## config.mk

```make
export PLATFORM = ihp-sg13g2
export DESIGN_NAME = sram_arbiter
export DESIGN_NICKNAME = d
export VERILOG_FILES = /design/src/rtl/sram_arbiter.sv
export SDC_FILE = /design/constraint.sdc
export NUM_CORES = 1
export LEC_CHECK = 0
export ABC_AREA = 1
export CAP_MARGIN = 20
export CORE_UTILIZATION = 55
export CTS_BUF_LIST = sg13g2_buf_8
export CTS_CLUSTER_DIAMETER = 120
export DETAILED_ROUTE_END_ITERATION = 7
export DONT_BUFFER_PORTS = 1
export GPL_TIMING_DRIVEN = 1
export HOLD_SLACK_MARGIN = 0.06
export PLACE_DENSITY = 0.74
export SLEW_MARGIN = 15
export SYNTH_ARGS = -nofsm -noshare
export SYNTH_HDL_FRONTEND = slang
export SYNTH_SLANG_ARGS = --single-unit
```

## constraint.sdc

```tcl
create_clock -name Clk -period 1 [get_ports Clk]
set_input_delay 0.15 -clock Clk [delete_from_list [all_inputs] [get_ports Clk]]
set_output_delay 0.15 -clock Clk [all_outputs]
set_load 0.02 [all_outputs]
```

## src/rtl/sram_arbiter.sv

```systemverilog
// rtl/sram_arbiter.sv - two-requester arbiter and sequencer for a single-port synchronous SRAM
//
// Purpose: grants one of two requesters a single read or write access at a time and
//          drives the SRAM pins from registers. Read data returns on the shared rdata
//          bus with a one-cycle rvalid pulse for the requester that issued the read.
// Ports:
//   Clk, Rst_n                   clock, asynchronous active-low reset
//   req0/1, we0/1                request (held until gnt), 1 = write / 0 = read
//   addr0/1, wdata0/1            access address and write data, valid while req high
//   gnt0/1                       one-cycle pulse, command is on the SRAM pins this cycle
//   rvalid0/1, rdata             one-cycle read-return pulse, shared read data
//   sram_CS/WE/RD                SRAM control strobes, high only in the issue cycle
//   sram_Addr, sram_dataIn       SRAM address and write data, hold last value
//   sram_dataOut                 SRAM read data, valid the cycle after the RD cycle
// Configuration:
//   SRAM_ARB_FIXED_PRIO_EN       defined: requester 0 always wins a tie
//                                undefined: round-robin between the two requesters
`timescale 1ns/1ps

module sram_arbiter #(
    parameter int ADDR_W = 8,
    parameter int DATA_W = 8
) (
    input  logic              Clk,
    input  logic              Rst_n,
    input  logic              req0,
    input  logic              req1,
    input  logic              we0,
    input  logic              we1,
    input  logic [ADDR_W-1:0] addr0,
    input  logic [ADDR_W-1:0] addr1,
    input  logic [DATA_W-1:0] wdata0,
    input  logic [DATA_W-1:0] wdata1,
    output logic              gnt0,
    output logic              gnt1,
    output logic              rvalid0,
    output logic              rvalid1,
    output logic [DATA_W-1:0] rdata,
    output logic              sram_CS,
    output logic              sram_WE,
    output logic              sram_RD,
    output logic [ADDR_W-1:0] sram_Addr,
    output logic [DATA_W-1:0] sram_dataIn,
    input  logic [DATA_W-1:0] sram_dataOut
);

    typedef enum logic [1:0] {IDLE, ISSUE, CAPTURE} state_t;

    state_t state, state_nx;

    // Requester that owns the access in flight; steers the rvalid pulse.
    logic owner_q, owner_d;
    logic any_req;
    logic win;

    logic              gnt0_d, gnt1_d, rvalid0_d, rvalid1_d;
    logic              cs_d, we_d, rd_d;
    logic [ADDR_W-1:0] addr_d;
    logic [DATA_W-1:0] din_d, rdata_d;

    assign any_req = req0 | req1;

`ifdef SRAM_ARB_FIXED_PRIO_EN
    assign win = ~req0;
`else
    // Priority pointer names the requester that wins a tie.
    logic ptr_q, ptr_d;

    assign win = (req0 & req1) ? ptr_q : req1;
`endif

    // State register plus the registered outputs computed by the output process.
    always_ff @(posedge Clk or negedge Rst_n) begin
        if (!Rst_n) begin
            state       <= IDLE;
            owner_q     <= 1'b0;
            gnt0        <= 1'b0;
            gnt1        <= 1'b0;
            rvalid0     <= 1'b0;
            rvalid1     <= 1'b0;
            rdata       <= '0;
            sram_CS     <= 1'b0;
            sram_WE     <= 1'b0;
            sram_RD     <= 1'b0;
            sram_Addr   <= '0;
            sram_dataIn <= '0;
`ifndef SRAM_ARB_FIXED_PRIO_EN
            ptr_q       <= 1'b0;
`endif
        end else begin
            state       <= state_nx;
            owner_q     <= owner_d;
            gnt0        <= gnt0_d;
            gnt1        <= gnt1_d;
            rvalid0     <= rvalid0_d;
            rvalid1     <= rvalid1_d;
            rdata       <= rdata_d;
            sram_CS     <= cs_d;
            sram_WE     <= we_d;
            sram_RD     <= rd_d;
            sram_Addr   <= addr_d;
            sram_dataIn <= din_d;
`ifndef SRAM_ARB_FIXED_PRIO_EN
            ptr_q       <= ptr_d;
`endif
        end
    end

    // Next-state logic. sram_WE still holds the latched command type during ISSUE.
    always_comb begin
        state_nx = state;
        case (state)
            IDLE:    if (any_req) state_nx = ISSUE;
            ISSUE:   state_nx = sram_WE ? IDLE : CAPTURE;
            CAPTURE: state_nx = IDLE;
            default: state_nx = IDLE;
        endcase
    end

    // Output logic: next values for every registered output.
    always_comb begin
        gnt0_d    = 1'b0;
        gnt1_d    = 1'b0;
        rvalid0_d = 1'b0;
        rvalid1_d = 1'b0;
        cs_d      = 1'b0;
        we_d      = 1'b0;
        rd_d      = 1'b0;
        addr_d    = sram_Addr;
        din_d     = sram_dataIn;
        rdata_d   = rdata;
        owner_d   = owner_q;
`ifndef SRAM_ARB_FIXED_PRIO_EN
        ptr_d     = ptr_q;
`endif
        case (state)
            IDLE: begin
                // Latch the winner's command straight into the pin registers so
                // it executes even if the requester drops req afterwards.
                if (any_req) begin
                    gnt0_d  = ~win;
                    gnt1_d  = win;
                    cs_d    = 1'b1;
                    we_d    = win ? we1 : we0;
                    rd_d    = ~(win ? we1 : we0);
                    addr_d  = win ? addr1 : addr0;
                    din_d   = win ? wdata1 : wdata0;
                    owner_d = win;
`ifndef SRAM_ARB_FIXED_PRIO_EN
                    ptr_d   = ~win;
`endif
                end
            end
            CAPTURE: begin
                rdata_d   = sram_dataOut;
                rvalid0_d = ~owner_q;
                rvalid1_d = owner_q;
            end
            default: ;
        endcase
    end

endmodule

```

## ihp-sg13g2_excerpts/config.mk

```make
# Excerpt of ihp-sg13g2/config.mk
# The design's config.mk overrides what is set with ?=.
export DONT_USE_CELLS += \
sg13g2_lgcp_1 \
sg13g2_sighold \
sg13g2_slgcp_1 \
sg13g2_dfrbp_2
export IO_PLACER_V ?= Metal2
export IO_PLACER_H ?= Metal3
export MIN_ROUTING_LAYER    ?= Metal2
export MAX_ROUTING_LAYER    ?= Metal5
```

## ihp-sg13g2_excerpts/tech.lef

```lef
# Excerpt of ihp-sg13g2/lef/sg13g2_tech.lef
LAYER Metal2
  TYPE ROUTING ;
  DIRECTION VERTICAL ;
  PITCH 0.48 ;
  WIDTH 0.20 ;
END Metal2
LAYER Metal3
  TYPE ROUTING ;
  DIRECTION HORIZONTAL ;
  PITCH 0.42 ;
  WIDTH 0.20 ;
END Metal3
LAYER Metal4
  TYPE ROUTING ;
  DIRECTION VERTICAL ;
  PITCH 0.48 ;
  WIDTH 0.20 ;
END Metal4
LAYER Metal5
  TYPE ROUTING ;
  DIRECTION HORIZONTAL ;
  PITCH 0.42 ;
  WIDTH 0.20 ;
END Metal5
# Excerpt of ihp-sg13g2/lef/sg13g2_stdcell.lef
SITE CoreSite
  CLASS CORE ;
  SIZE 0.48 BY 3.78 ;
END CoreSite
```

## ihp-sg13g2_excerpts/setRC.tcl

```tcl
# Excerpt of ihp-sg13g2/setRC.tcl
# kohm/um and pF/um, for estimates until the routed wires are extracted.
set_layer_rc -layer Metal2 -resistance 2.53519E-03 -capacitance 1.69121E-04
set_layer_rc -layer Metal3 -resistance 1.54329E-03 -capacitance 1.82832E-04
set_layer_rc -layer Metal4 -resistance 6.31424E-04 -capacitance 1.66454E-04
set_layer_rc -layer Metal5 -resistance 6.84051E-04 -capacitance 8.57431E-05
set_wire_rc -signal -resistance 2.07259E-03 -capacitance 1.73072E-04
set_wire_rc -clock -resistance 2.48603E-03 -capacitance 1.44812E-04
```

## ihp-sg13g2_excerpts/cells.lib

```liberty
/* An excerpt, not the whole library; the values are those that the flow read. It holds, for a
   selection of cell families, the type with the most instances after synthesis of run 1. It also
   covers part of the worst setup path after synthesis of run 1. Delay tables are given for some
   arcs of that path, cut to the rows and columns near its slews and loads. Everything else is left
   out. */
/* ihp-sg13g2/lib/sg13g2_stdcell_typ_1p20V_25C.lib */
library (sg13g2_stdcell_typ_1p20V_25C) {
  delay_model : table_lookup;
  capacitive_load_unit (1,pf);
  leakage_power_unit : "1pW";
  time_unit : "1ns";
  voltage_unit : "1V";
  nom_temperature : 25;
  nom_voltage : 1.2;
  operating_conditions (sg13g2_stdcell_typ_1p20V_25C) {
    process : 1;
    temperature : 25;
    voltage : 1.2;
  }
  lu_table_template (TIMING_DELAY_7x7ds1) {
    variable_1 : input_net_transition;
    variable_2 : total_output_net_capacitance;
  }
  cell (sg13g2_dfrbpq_1) {
    area : 48.9888;
    cell_leakage_power : 510.516;
    pin (Q) {
      direction : "output";
      function : "IQ";
      timing () {
        related_pin : "CLK";
        timing_sense : non_unate;
        timing_type : rising_edge;
        cell_fall (TIMING_DELAY_7x7ds1) {
          index_1 ("0.0186, 0.0966");
          index_2 ("0.001, 0.0234");
          values ( \
            "0.154285, 0.209118", \
            "0.191894, 0.246853" \
          );
        }
      }
    }
    pin (CLK) {
      direction : "input";
      capacitance : 0.00276968;
    }
    pin (D) {
      direction : "input";
      capacitance : 0.00141962;
    }
    pin (RESET_B) {
      direction : "input";
      capacitance : 0.00508666;
    }
    ff (IQ,IQN) {
      clear : "RESET_B'";
      clocked_on : "CLK";
      next_state : "D";
    }
  }
  cell (sg13g2_inv_1) {
    area : 5.4432;
    cell_leakage_power : 63.0032;
    pin (Y) {
      direction : "output";
      function : "!(A)";
      timing () {
        related_pin : "A";
        timing_sense : negative_unate;
        timing_type : combinational;
        cell_rise (TIMING_DELAY_7x7ds1) {
          index_1 ("0.0186, 0.0966");
          index_2 ("0.001, 0.0234");
          values ( \
            "0.0205647, 0.0848969", \
            "0.0398334, 0.127379" \
          );
        }
      }
    }
    pin (A) {
      direction : "input";
      capacitance : 0.00286745;
    }
  }
  cell (sg13g2_mux2_1) {
    area : 18.144;
    cell_leakage_power : 246.339;
    pin (X) {
      direction : "output";
      function : "(!S*A0)+(S*A1)";
    }
    pin (A0) {
      direction : "input";
      capacitance : 0.00278055;
    }
    pin (A1) {
      direction : "input";
      capacitance : 0.00288461;
    }
    pin (S) {
      direction : "input";
      capacitance : 0.00505031;
    }
  }
  cell (sg13g2_nand2_1) {
    area : 7.2576;
    pin (Y) {
      direction : "output";
      function : "!(A*B)";
      timing () {
        related_pin : "A";
        timing_sense : negative_unate;
        timing_type : combinational;
        cell_fall (TIMING_DELAY_7x7ds1) {
          index_1 ("0.0186, 0.0966");
          index_2 ("0.001, 0.0234, 0.039");
          values ( \
            "0.0301493, 0.124142, 0.187883", \
            "0.0529312, 0.165599, 0.230177" \
          );
        }
      }
    }
    pin (A) {
      direction : "input";
      capacitance : 0.00288593;
    }
    pin (B) {
      direction : "input";
      capacitance : 0.00297812;
    }
  }
  cell (sg13g2_nand3_1) {
    area : 9.072;
    cell_leakage_power : 87.1848;
    pin (Y) {
      direction : "output";
      function : "!(A*B*C)";
    }
    pin (A) {
      direction : "input";
      capacitance : 0.00287977;
    }
    pin (B) {
      direction : "input";
      capacitance : 0.00300949;
    }
    pin (C) {
      direction : "input";
      capacitance : 0.00297917;
    }
  }
  cell (sg13g2_nor2_2) {
    area : 10.8864;
    pin (Y) {
      direction : "output";
      function : "!(A+B)";
      timing () {
        related_pin : "B";
        timing_sense : negative_unate;
        timing_type : combinational;
        cell_rise (TIMING_DELAY_7x7ds1) {
          index_1 ("0.0186, 0.0966, 0.174");
          index_2 ("0.0234, 0.039");
          values ( \
            "0.0993172, 0.144975", \
            "0.133242, 0.179925", \
            "0.161613, 0.212425" \
          );
        }
      }
    }
    pin (A) {
      direction : "input";
      capacitance : 0.00580332;
    }
    pin (B) {
      direction : "input";
      capacitance : 0.00560432;
    }
  }
}
```

After elaboration in Yosys (flattened, before gate mapping) --
Cells that the tools add are included. Widths: inputs -> output; s select.
Storage, ports and cells: memory bits (writable) 0, output and inout port bits 31, bits in latches 0, ROM bits 0, flip-flop bits (word level) 35, memories 0, input port bits 46
Operators by class: magnitude comparators 0, $mul 0, add/sub/neg operators 0, shift-type cells 0, reduce and logical (&&, ||, !) cells 2, eq/ne operators 3, bitwise gates (word level) 5, mux-type cells 19, divide/modulo/power cells 0
Operators with widths (number):
- $mux 8 | 2
- $mux 1 | 14
- $mux 2 | 2
- $pmux 2 s2 | 1
- $not 1->1 | 3
- $eq 2x1->1 const B | 1
- $eq 2x2->1 const B | 1
- $logic_not 2->1 | 1
- $ne 2x2->1 const B | 1
- $reduce_and 2->1 | 1
- $and 1x1->1 | 1
- $or 1x1->1 | 1

Longest topological paths before layout --
Gate-level depths: netlist of run 1.
depth after elaboration 6, gate-level depth with buffers 7, mapped depth without buffers 7

Worst setup path before layout of run 1 --
OpenSTA, ideal clock, no wires.
kind register to register, start reg state[0], end reg sram_RD, path buffers 1, cell stages (with the launch flop) 7, setup slack 0.234 ns, arrival time 0.641 ns, setup time 0.125 ns, path through dfrbpq_1 > inv_1 > nand2_1 > nor2_2 > inv_4 > buf_8 > nor3_2
On the way: cells in the longest elaborated chain, start to end 2
RTL lines:
- start, declared | RTL line 49 | state_t state, state_nx;
- start signal, assigned | RTL line 91 | state <= state_nx;
- $logic_not 2->1 | RTL line 136 | case (state)
- $mux 1 | RTL line 136
- named net rd_d | RTL line 57 | logic cs_d, we_d, rd_d;
- end signal, assigned | RTL line 100 | sram_RD <= rd_d;
- end, declared | RTL line 41 | output logic sram_RD,
The timed path passes the listed nets, and every way through them passes these cells. A chain may end at the register's enable or synchronous reset.

Final worst setup path of run 1 --
start reg state[0], end reg sram_dataIn[2]
On the way: cells in the longest elaborated chain, start to end 2
RTL lines:
- $logic_not 2->1 | RTL line 136
- $reduce_and 2->1 (no line)
- end signal, assigned | RTL line 102 | sram_dataIn <= din_d;
- end, declared | RTL line 43 | output logic [DATA_W-1:0] sram_dataIn,
Every way passes these cells.

Use of the excerpt's cells after synthesis of run 1 --
Cells by type:
- dfrbpq_1 | number 35, area of all instances 1714.6 sq um
- nand3_1 | number 32, area of all instances 290.3 sq um
- nand2_1 | number 31, area of all instances 225.0 sq um
- inv_1 | number 16, area of all instances 87.1 sq um
- mux2_1 | number 8, area of all instances 145.2 sq um
- nor2_2 | number 1, area of all instances 10.9 sq um
- types not in the excerpt (13) | number 42, area of all instances 455.4 sq um
- total | number 165, area of all instances 2928.4 sq um

Slew, load and delay along the worst setup path after synthesis of run 1 --
OpenSTA, ideal clock, no wires.
Start of the path: kind register to register, clock arrival at the launching flip-flop 0.0000 ns
Arc by arc:
- dfrbpq_1 | arc CLK->Q, edge in and out rise->fall, slew at the input 0.0000 ns, load capacitance 0.0059 pF, arc delay 0.1573 ns
- inv_1 | arc A->Y, edge in and out fall->rise, slew at the input 0.0285 ns, load capacitance 0.0088 pF, arc delay 0.0465 ns
- nand2_1 | arc A->Y, edge in and out rise->fall, slew at the input 0.0453 ns, load capacitance 0.0083 pF, arc delay 0.0707 ns
- nor2_2 | arc B->Y, edge in and out fall->rise, slew at the input 0.0627 ns, load capacitance 0.0288 pF, arc delay 0.1346 ns
- inv_4 | arc A->Y, edge in and out rise->fall, slew at the input 0.1382 ns, load capacitance 0.0312 pF, arc delay 0.0687 ns
- buf_8 | arc A->X, edge in and out fall->fall, slew at the input 0.0495 ns, load capacitance 0.0316 pF, arc delay 0.0886 ns
- nor3_2 | arc A->Y, edge in and out fall->rise, slew at the input 0.0284 ns, load capacitance 0.0014 pF, arc delay 0.0748 ns
End of the path: arrival time 0.6412 ns, data required time 0.8748 ns, setup slack 0.2336 ns

==> flow_metrics.py, run 1 <==
metrics = {
    "run_status": {
        "status": "finished clean",
    },
    "place": {
        "hpwl_mm": 4.62,
        "gp_congestion": 0.593,
        "placed_area_um2": 2860,
        "post-place-ws_ps": 29.0,
        "port_buffers": 0,
        "dp.cells": 166,
    },
    "routing": {
        "postRouteAntennaNets": 0,
        "drt_wl_total_mm": 5.91,
        "vias_per_cell": 6.24,
        "drt_iter0_markers": 59,
        "drt_first_pass_iters": 4,
        "drc_errors": 0,
        "vias": 1129,
        "avgRoutedWirePerCell_um": 32.7,
    },
    "clock_tree": {
        "numCtsBuffers": 9,
        "cts_tree": "done",
        "ctsLongestPathBuffers": 2,
        "path_clk_slew_ps": 30,
        "root_buffer": "buf_8",
        "ctsHoldBuffers": 0,
        "clk_latency_ps": 170,
        "clock-sinks": 35,
        "htreeDepth": 3,
    },
    "sta": {
        "slew_headroom_pct": 88.5,
        "hold_viol": 0,
        "setup_viol": 0,
        "clock.fmax_mhz": 1090,
        "finalMaxSlewViolations": 0,
        "fin_crit_sh_pct": 91.7,
        "hold_ws_ps": 78.9,
        "fin_ws_ps": 82.6,
        "period_minus_slack_ps": 917,
        "worstMarginPinSlew_ps": 287,
        "rsz0062_at_grt": "true",
        "drv_fanout": 0,
        "fin_skew_ps": 2.18,
    },
    "layout": {
        "drive_above_1_share_pct": 12.2,
        "diodes": 0,
        "final_nets": 224,
        "fin_cells": 181,
        "final_area_um2": 3130,
        "final_cell_mix": "dfrbpq_1, nand3_1, nand2_1",
        "synthToLayoutAreaGrowth_pct": 6.75,
        "fin_util_pct": 63.4,
        "layout_commonest_cell": "dfrbpq_1",
        "fillers": 258,
    },
    "die": {
        "io_pins": 77,
        "die_y_um": 108,
        "core-area_um2": 4930,
        "dieArea_um2": 11700,
        "fp.dieW_um": 108,
        "nWellTaps": 0,
        "start_util_pct": 59.4,
        "placementRows": 18,
    },
    "power_and_ir_drop": {
        "p_per_area_nw_per_um2": 1750,
        "vdd_ir_drop_max_mv": 22.6,
        "leakage_nw": 129,
    },
    "synthesis": {
        "synth_area_um2": 2930,
        "seq_area_frac_synth_pct": 58.6,
        "synth_comb_area_leader": "simple AND/OR/NAND/NOR gates",
        "synth_compound_area_share_pct": 0.620,
        "synth_warnings": 1,
        "synthMuxAreaShare_pct": 4.96,
        "syn_avg_cell_area_um2": 17.7,
        "syn_nets": 211,
        "synth_seq_cells": 35,
        "ys_types": 19,
        "yosys.area_share.xor_xnor_pct": 0,
        "synthCells": 165,
        "yosys.area_share.simple_pct": 27.2,
    },
    "grt": {
        "track_usage_pct": 7.24,
        "grt_pass1_wl_mm": 8.57,
        "overflow": 0,
        "grt_max_degree": 36,
        "antenna_found_initial": 0,
        "grt_pass1_vias": 1179,
    },
    "setup_path": {
        "critPathCaptureType": "register",
        "crit_path_start_kind": "register",
        "worstPathRequired_ps": 1050,
        "worst-endpoint-arrival_ps": 960,
        "critPathMaxFanout": 7,
        "worstSetupPathType": "register to register",
        "r2r_slack_ps": 80,
    },
    "worst_hold_path": {
        "worstHoldPathType": "primary input to asynchronous set/reset pin",
    },
    "flow_run": {
        "max-cap-violations": 0,
    },
}
[metrics by stage]
| step | power [mW] | setup TNS, ps |
|---|---|---|
| after floorplan | 4.18 | 0 |
| after global placement | 4.33 | 0 |
| after detailed placement | 4.40 | 0 |
| after CTS | 5.47 | 0 |
| after global routing | 5.73 | -21.0 |
| final | 5.47 | 0 |
[final timing paths]
kind / startpoint / endpoint / cells after the start
worst max-delay path: state[0] / sram_dataIn[2] / 7
worst min-delay path: Rst_n / sram_Addr[5] / 0
worst max register to register: state[0] / sram_dataIn[2] / 7
worst min register to register: owner_q / rvalid0 / 1
max in group asynchronous: Rst_n / sram_dataIn[0] / 0
min in group Clk: addr0[6] / sram_Addr[6] / 2
[critical path: stages, from the launching register on]
cell      delay [ps]
dfrbpq_1         170
inv_1             50
nand2_1           90
nor2_2           170
inv_4             80
buf_2            120
nand2_1           50
nand2_1           60
[synth_stat cells]
cell type,number,area [um2]
nor2_2,1,10.9
inv_4,1,10.9
nand2b_1,11,99.8
nand2_2,2,21.8
mux2_1,8,145
nand3_1,32,290
inv_1,16,87.1
nor2b_1,2,18.1
o21ai_1,2,18.1
nor3_1,1,9.07
nor2_1,7,50.8
nor3_2,1,16.3
buf_2,1,9.07
buf_1,2,14.5
nand4_1,5,54.4
inv_2,2,14.5
nand2_1,31,225
dfrbpq_1,35,1710
buf_8,5,118
[kinds of logic (layout without fill, tap and decap cells)]
group                  Yosys count  count (layout)
AND/OR/NAND/NOR                 93              93
AO/OA/AOI/OAI                    2               2
flip-flops                      35              35
multiplexers                     8               8
buffers and inverters           27              43
[per-layer routing]
metal	vias up	GRT usage (%)	routed length, um
Metal1	590	-	-
Metal2	518	19.7	3430
Metal3	21	10.4	2410
Metal4	0	0	71
Metal5	-	0	0
[power breakdown]
| group | internal [mW] | switching (mW) | total, mW |
|---|---|---|---|
| Combinational | 0.464 | 0.548 | 1.01 |
| Sequential | 2.82 | 0.589 | 3.41 |
| Clock | 0.674 | 0.375 | 1.05 |
[layout make-up]
class                      count  area, um2  share of cell area [%]
multi-input combinational    103        960                    30.7
clock inverter                 5       27.2                   0.871
sequential                    35       1710                    54.8
clock buffer                   9        212                    6.79
inverter                      19        112                    3.60
timing repair buffer          10       99.8                    3.19
[flip-flops by register name, summed over array words and instances (netlist names), 2 cells and up]
| name | count |
|---|---|
| sram_Addr | 8 |
| sram_dataIn | 8 |
| state | 2 |
| rdata | 8 |
[repair_timing]
action | 4_1_cts | 5_1_grt
setup endpoints to repair | 0 | 14
gates resized for setup | 0 | 5
setup buffers | 0 | 1
Power figures use the tool's default switching activity.
==> run 2, diff against run 1 <==
--- a/config.mk
+++ b/config.mk
@@ -7,6 +7,7 @@
 export LEC_CHECK = 0
 export ABC_AREA = 1
 export CAP_MARGIN = 20
+export CORE_MARGIN = 20
 export CORE_UTILIZATION = 55
 export CTS_BUF_LIST = sg13g2_buf_8
 export CTS_CLUSTER_DIAMETER = 120
@@ -15,6 +16,7 @@
 export GPL_TIMING_DRIVEN = 1
 export HOLD_SLACK_MARGIN = 0.06
 export PLACE_DENSITY = 0.74
+export SKIP_LAST_GASP = 1
 export SLEW_MARGIN = 15
 export SYNTH_ARGS = -nofsm -noshare
 export SYNTH_HDL_FRONTEND = slang
==> run 2 against run 1 <==
Via count up 3.5%; final cell count unchanged; global-route usage down 0.45 points; critical path depth down 1; maximum frequency about the same; die area up 9.5%; first-iteration DRC count up 110%; hold slack better by 3.6 ps; register-to-register slack about the same; non-clock buffer count unchanged; sequential share of layout area up 0.29 points; sequential cell count unchanged; highest routed layer unchanged; critical path type unchanged.
==> flow_metrics.py, run 2 (same netlist as run 1, synthesis figures left out) <==
metrics = {
    "run_status": {
        "status": "finished clean",
    },
    "grt": {
        "top_usage_layer": "Metal2",
        "grtUsagemetal4_pct": 0,
        "grt_pass1_wl_mm": 8.76,
        "metal2_usage_pct": 18.4,
        "metal3_usage_pct": 9.86,
        "track_usage_pct": 6.79,
        "grt_max_degree": 36,
        "grt_pass1_vias": 1184,
        "antenna_found_initial": 0,
        "overflow": 0,
    },
    "die": {
        "placementRows": 18,
        "dieArea_um2": 12800,
        "die_y_um": 113,
        "io_pins": 77,
        "core-area_um2": 4930,
        "nWellTaps": 0,
        "start_util_pct": 59.4,
        "fp.dieW_um": 113,
    },
    "clock_tree": {
        "path_clk_slew_ps": 30,
        "cts.repair.resized": 0,
        "htreeDepth": 3,
        "ctsHoldBuffers": 0,
        "cts_tree": "done",
        "ctsLongestPathBuffers": 2,
        "clk_latency_ps": 170,
        "cts_setup_buffers": 0,
        "root_buffer": "buf_8",
        "numCtsBuffers": 9,
        "clock-sinks": 35,
    },
    "layout": {
        "reg_top3": "rdata (8), sram_Addr (8), sram_dataIn (8)",
        "layout_commonest_cell": "dfrbpq_1",
        "final_nets": 224,
        "final_cell_mix": "dfrbpq_1, nand3_1, nand2_1",
        "diodes": 0,
        "synthToLayoutAreaGrowth_pct": 6.20,
        "drive_above_1_share_pct": 12.2,
        "fin_util_pct": 63.1,
    },
    "sta": {
        "hold_viol": 0,
        "rsz0062_at_grt": "false",
        "drv_fanout": 0,
        "period_minus_slack_ps": 917,
        "worstMarginPinSlew_ps": 256,
        "tns_ps": 0,
        "slew_headroom_pct": 89.8,
        "fin_crit_sh_pct": 91.7,
        "finalMaxSlewViolations": 0,
        "fin_skew_ps": 3.03,
        "clock.fmax_mhz": 1090,
        "setup_viol": 0,
    },
    "setup_path": {
        "critPathMaxFanout": 8,
        "cpMostUsedCell": "nand2_1",
        "worstSetupPathType": "register to register",
        "critPathCaptureType": "register",
        "slowest_delay_ps": 190,
        "worstPathRequired_ps": 1050,
        "crit_path_start_kind": "register",
        "crit_slowest_cell": "dfrbpq_1",
        "worst-endpoint-arrival_ps": 960,
        "crit_chain": "inv_1 > nand2_1 > nor2_2 > buf_2 > nand3_1 > nand2_1",
    },
    "power_and_ir_drop": {
        "vdd_ir_drop_max_mv": 15.0,
        "p_per_area_nw_per_um2": 1750,
        "leakage_nw": 132,
    },
    "routing": {
        "drt_first_pass_iters": 4,
        "vias_per_cell": 6.46,
        "vias": 1169,
        "drc_errors": 0,
        "postRouteAntennaNets": 0,
        "avgRoutedWirePerCell_um": 33.3,
        "drt_iter0_markers": 126,
        "drt_wl_total_mm": 6.03,
    },
    "place": {
        "port_buffers": 0,
        "hpwl_mm": 4.80,
        "gp_congestion": 0.601,
    },
    "flow_run": {
        "max-cap-violations": 0,
    },
    "worst_hold_path": {
        "worstHoldPathType": "primary input to asynchronous set/reset pin",
    },
}
run 2: cell count changes in the layout (fill, tap and decap cells not counted):
cell	change
buf_2	+3
buf_4	-3
run 2: layer usage:
layer | wire length (um) | up-vias
Metal5 | 0 | -
Metal4 | 105 | 0
Metal3 | 2430 | 21
Metal2 | 3500 | 560
Metal1 | - | 588
run 2: metrics by stage:
stage	setup WS [ps]	instances	instance area (um2)	hold WS, ps	total power, mW
finish	83.2	181	3110	82.6	5.44
global route	16.9	181	3110	80.4	5.71
detailed placement	47.8	167	2870	251	4.41
floorplan	234	165	2930	232	4.18
CTS	40.8	181	3110	91.5	5.48
global placement	145	167	2870	240	4.35
run 2: path summary, 6_finish.rpt:
check	slack, ps	cells past startpoint	endpoint	startpoint
min	80	0	sram_Addr[2]	Rst_n
min reg2reg	260	1	rvalid0	owner_q
max in group asynchronous	890	0	gnt0	Rst_n
max	80	6	sram_Addr[2]	state[1]
max reg2reg	80	6	sram_Addr[2]	state[1]
min in group Clk	110	2	sram_Addr[5]	addr0[5]
run 2: critical path: cells and delay by family (launching register included):
family        cells  cell delay (ps)
simple gates      4              410
buf+inv           2              200
flops             1              190
run 2: area by class of cell:
| class | count | area (um2) |
|---|---|---|
| clock buffers | 9 | 212 |
| clock inverters | 5 | 27.2 |
| fillers | 246 | 1820 |
| inverters | 19 | 112 |
| multi-input cells | 103 | 960 |
| flip-flops and latches | 35 | 1710 |
| repair buffers | 10 | 83.5 |
run 2: where the power goes:
| group | total [mW] | switching [mW] | internal [mW] |
|---|---|---|---|
| clock network | 1.06 | 0.387 | 0.674 |
| logic | 0.964 | 0.529 | 0.435 |
| registers | 3.41 | 0.595 | 2.82 |
| total | 5.44 | 1.51 | 3.93 |
==> run 3, diff against run 2 <==
==> constraint.sdc (replaced) <==
create_clock -name Clk -period 1 [get_ports Clk]
set_input_delay 0.15 -clock Clk [delete_from_list [all_inputs] [get_ports Clk]]
set_output_delay 0.15 -clock Clk [all_outputs]
set_load 0.05 [all_outputs]
==> run 3 against run 2 <==
Count of clock-buffer cells in the layout unchanged; global-route usage increased by 0.26 points; wire length increased by 2.3%.
==> flow_metrics.py, run 3 (same netlist as run 1, synthesis figures left out) <==
metrics = {
    "die": {
        "core-area_um2": 4930,
        "nWellTaps": 0,
        "die_y_um": 113,
        "io_pins": 77,
        "start_util_pct": 59.4,
        "placementRows": 18,
        "fp.dieW_um": 113,
        "dieArea_um2": 12800,
    },
    "grt": {
        "grt_pass1_vias": 1213,
        "track_usage_pct": 7.04,
        "antenna_found_initial": 0,
        "overflow": 0,
        "grt_pass1_wl_mm": 9.19,
        "grt_max_degree": 36,
    },
    "clock_tree": {
        "clk_latency_ps": 170,
        "numCtsBuffers": 9,
        "ctsLongestPathBuffers": 2,
        "ctsHoldBuffers": 0,
        "cts_tree": "done",
        "clock-sinks": 35,
        "htreeDepth": 3,
        "root_buffer": "buf_8",
        "path_clk_slew_ps": 30,
    },
    "sta": {
        "fin_skew_ps": 3.90,
        "worstMarginPinSlew_ps": 279,
        "hold_ws_ps": 82.1,
        "period_minus_slack_ps": 912,
        "fin_crit_sh_pct": 91.2,
        "slew_headroom_pct": 88.9,
        "finalMaxSlewViolations": 0,
        "hold_viol": 0,
        "drv_fanout": 0,
        "clock.fmax_mhz": 1100,
        "fin_ws_ps": 87.9,
        "tns_ps": 0,
        "setup_viol": 0,
    },
    "place": {
        "gp_congestion": 0.601,
        "placed_area_um2": 2880,
        "post-place-ws_ps": 86.3,
        "dp.cells": 169,
        "hpwl_mm": 4.96,
        "port_buffers": 0,
    },
    "routing": {
        "postRouteAntennaNets": 0,
        "avgRoutedWirePerCell_um": 33.4,
        "drt_iter0_markers": 90,
        "drc_errors": 0,
        "vias_per_cell": 6.51,
        "drt_first_pass_iters": 4,
        "drt_wl_total_mm": 6.17,
        "vias": 1204,
        "metal2Wirelength_mm": 3.46,
        "route.metal4.wl_um": 288,
        "route.metal3.wl_mm": 2.42,
    },
    "setup_path": {
        "cpMostUsedCell": "nand2_1",
        "worst-endpoint-arrival_ps": 960,
        "critPathTopFamily": "simple AND/OR/NAND/NOR gates",
        "critical_path_buf_inv_count": 3,
        "critPathMaxFanout": 8,
        "worstSetupPathType": "register to register",
        "critPathCaptureType": "register",
        "crit_start": "state[0]",
        "crit_slowest_cell": "dfrbpq_1",
        "crit_path_start_kind": "register",
        "r2r-start": "state[0]",
        "worstPathRequired_ps": 1050,
        "slowest_delay_ps": 180,
        "crit_chain": "inv_1 > nand2_1 > nor2_2 > inv_4 > buf_2 > nand2_1 > nand2_1",
    },
    "layout": {
        "reg_top3": "rdata (8), sram_Addr (8), sram_dataIn (8)",
        "drive_above_1_share_pct": 11.4,
        "synthToLayoutAreaGrowth_pct": 7.13,
        "final_cell_mix": "dfrbpq_1, nand3_1, nand2_1",
        "fin_util_pct": 63.6,
        "final_area_um2": 3140,
        "final_nets": 228,
        "fin_cells": 185,
        "layout_commonest_cell": "dfrbpq_1",
        "diodes": 0,
    },
    "flow_run": {
        "max-cap-violations": 0,
    },
    "power_and_ir_drop": {
        "clock_power_share_pct": 17.3,
        "p_comb_share_pct": 17.8,
        "seq_power_share_pct": 64.9,
        "p_per_area_nw_per_um2": 1940,
        "sw_frac_of_total_pct": 35.1,
        "total_power_mw": 6.08,
        "leakage_nw": 129,
        "switchingPower_mw": 2.14,
        "vdd_ir_drop_max_mv": 17.3,
        "internal_power_mw": 3.95,
    },
    "worst_hold_path": {
        "worstHoldPathType": "primary input to asynchronous set/reset pin",
    },
    "run_status": {
        "status": "finished clean",
    },
}
-- run 3: changes by cell type in the layout (fill, tap and decap cells not counted), sizes merged --
cell / change
buf: +4
-- run 3: per-layer routing --
layer	global-route usage [%]	part of all wire, %	up-vias
Metal1	-	-	600
Metal2	20.2	56	559
Metal3	9.37	39	45
Metal4	0	4.7	0
Metal5	0	0	-
-- run 3: area by class of cell --
class,instances,area [um2]
inverters,19,112
clock inverters,5,27.2
fillers,258,1790
clock buffers,9,212
repair buffers,14,111
multi-input cells,103,960
flip-flops and latches,35,1710
-- run 3: power groups by stage --
stage / sequential (mW) / combinational [mW] / clock, mW
after floorplan: 3.91 / 0.874 / 0
after global placement: 3.98 / 0.986 / 0
after detailed placement: 3.99 / 1.06 / 0
after CTS: 3.97 / 1.06 / 1.07
after global routing: 4.01 / 1.21 / 1.13
final: 3.95 / 1.09 / 1.05
-- run 3: final timing paths --
| kind | endpoint | slack, ps | cells past startpoint |
|---|---|---|---|
| worst min-delay path | sram_Addr[2] | 80 | 0 |
| min in group Clk | sram_dataIn[7] | 110 | 2 |
| max in group asynchronous | sram_CS | 890 | 0 |
| worst max-delay path | sram_dataIn[1] | 90 | 7 |
| worst min register to register | rvalid0 | 240 | 1 |
| worst max register to register | sram_dataIn[1] | 90 | 7 |
-- run 3: repair_timing --
action                                  4_1_cts  5_1_grt
hold endpoints to repair                      0        0
gates resized for setup                       0        1
setup buffers                                 0        2
endpoints found under the setup margin        0       15
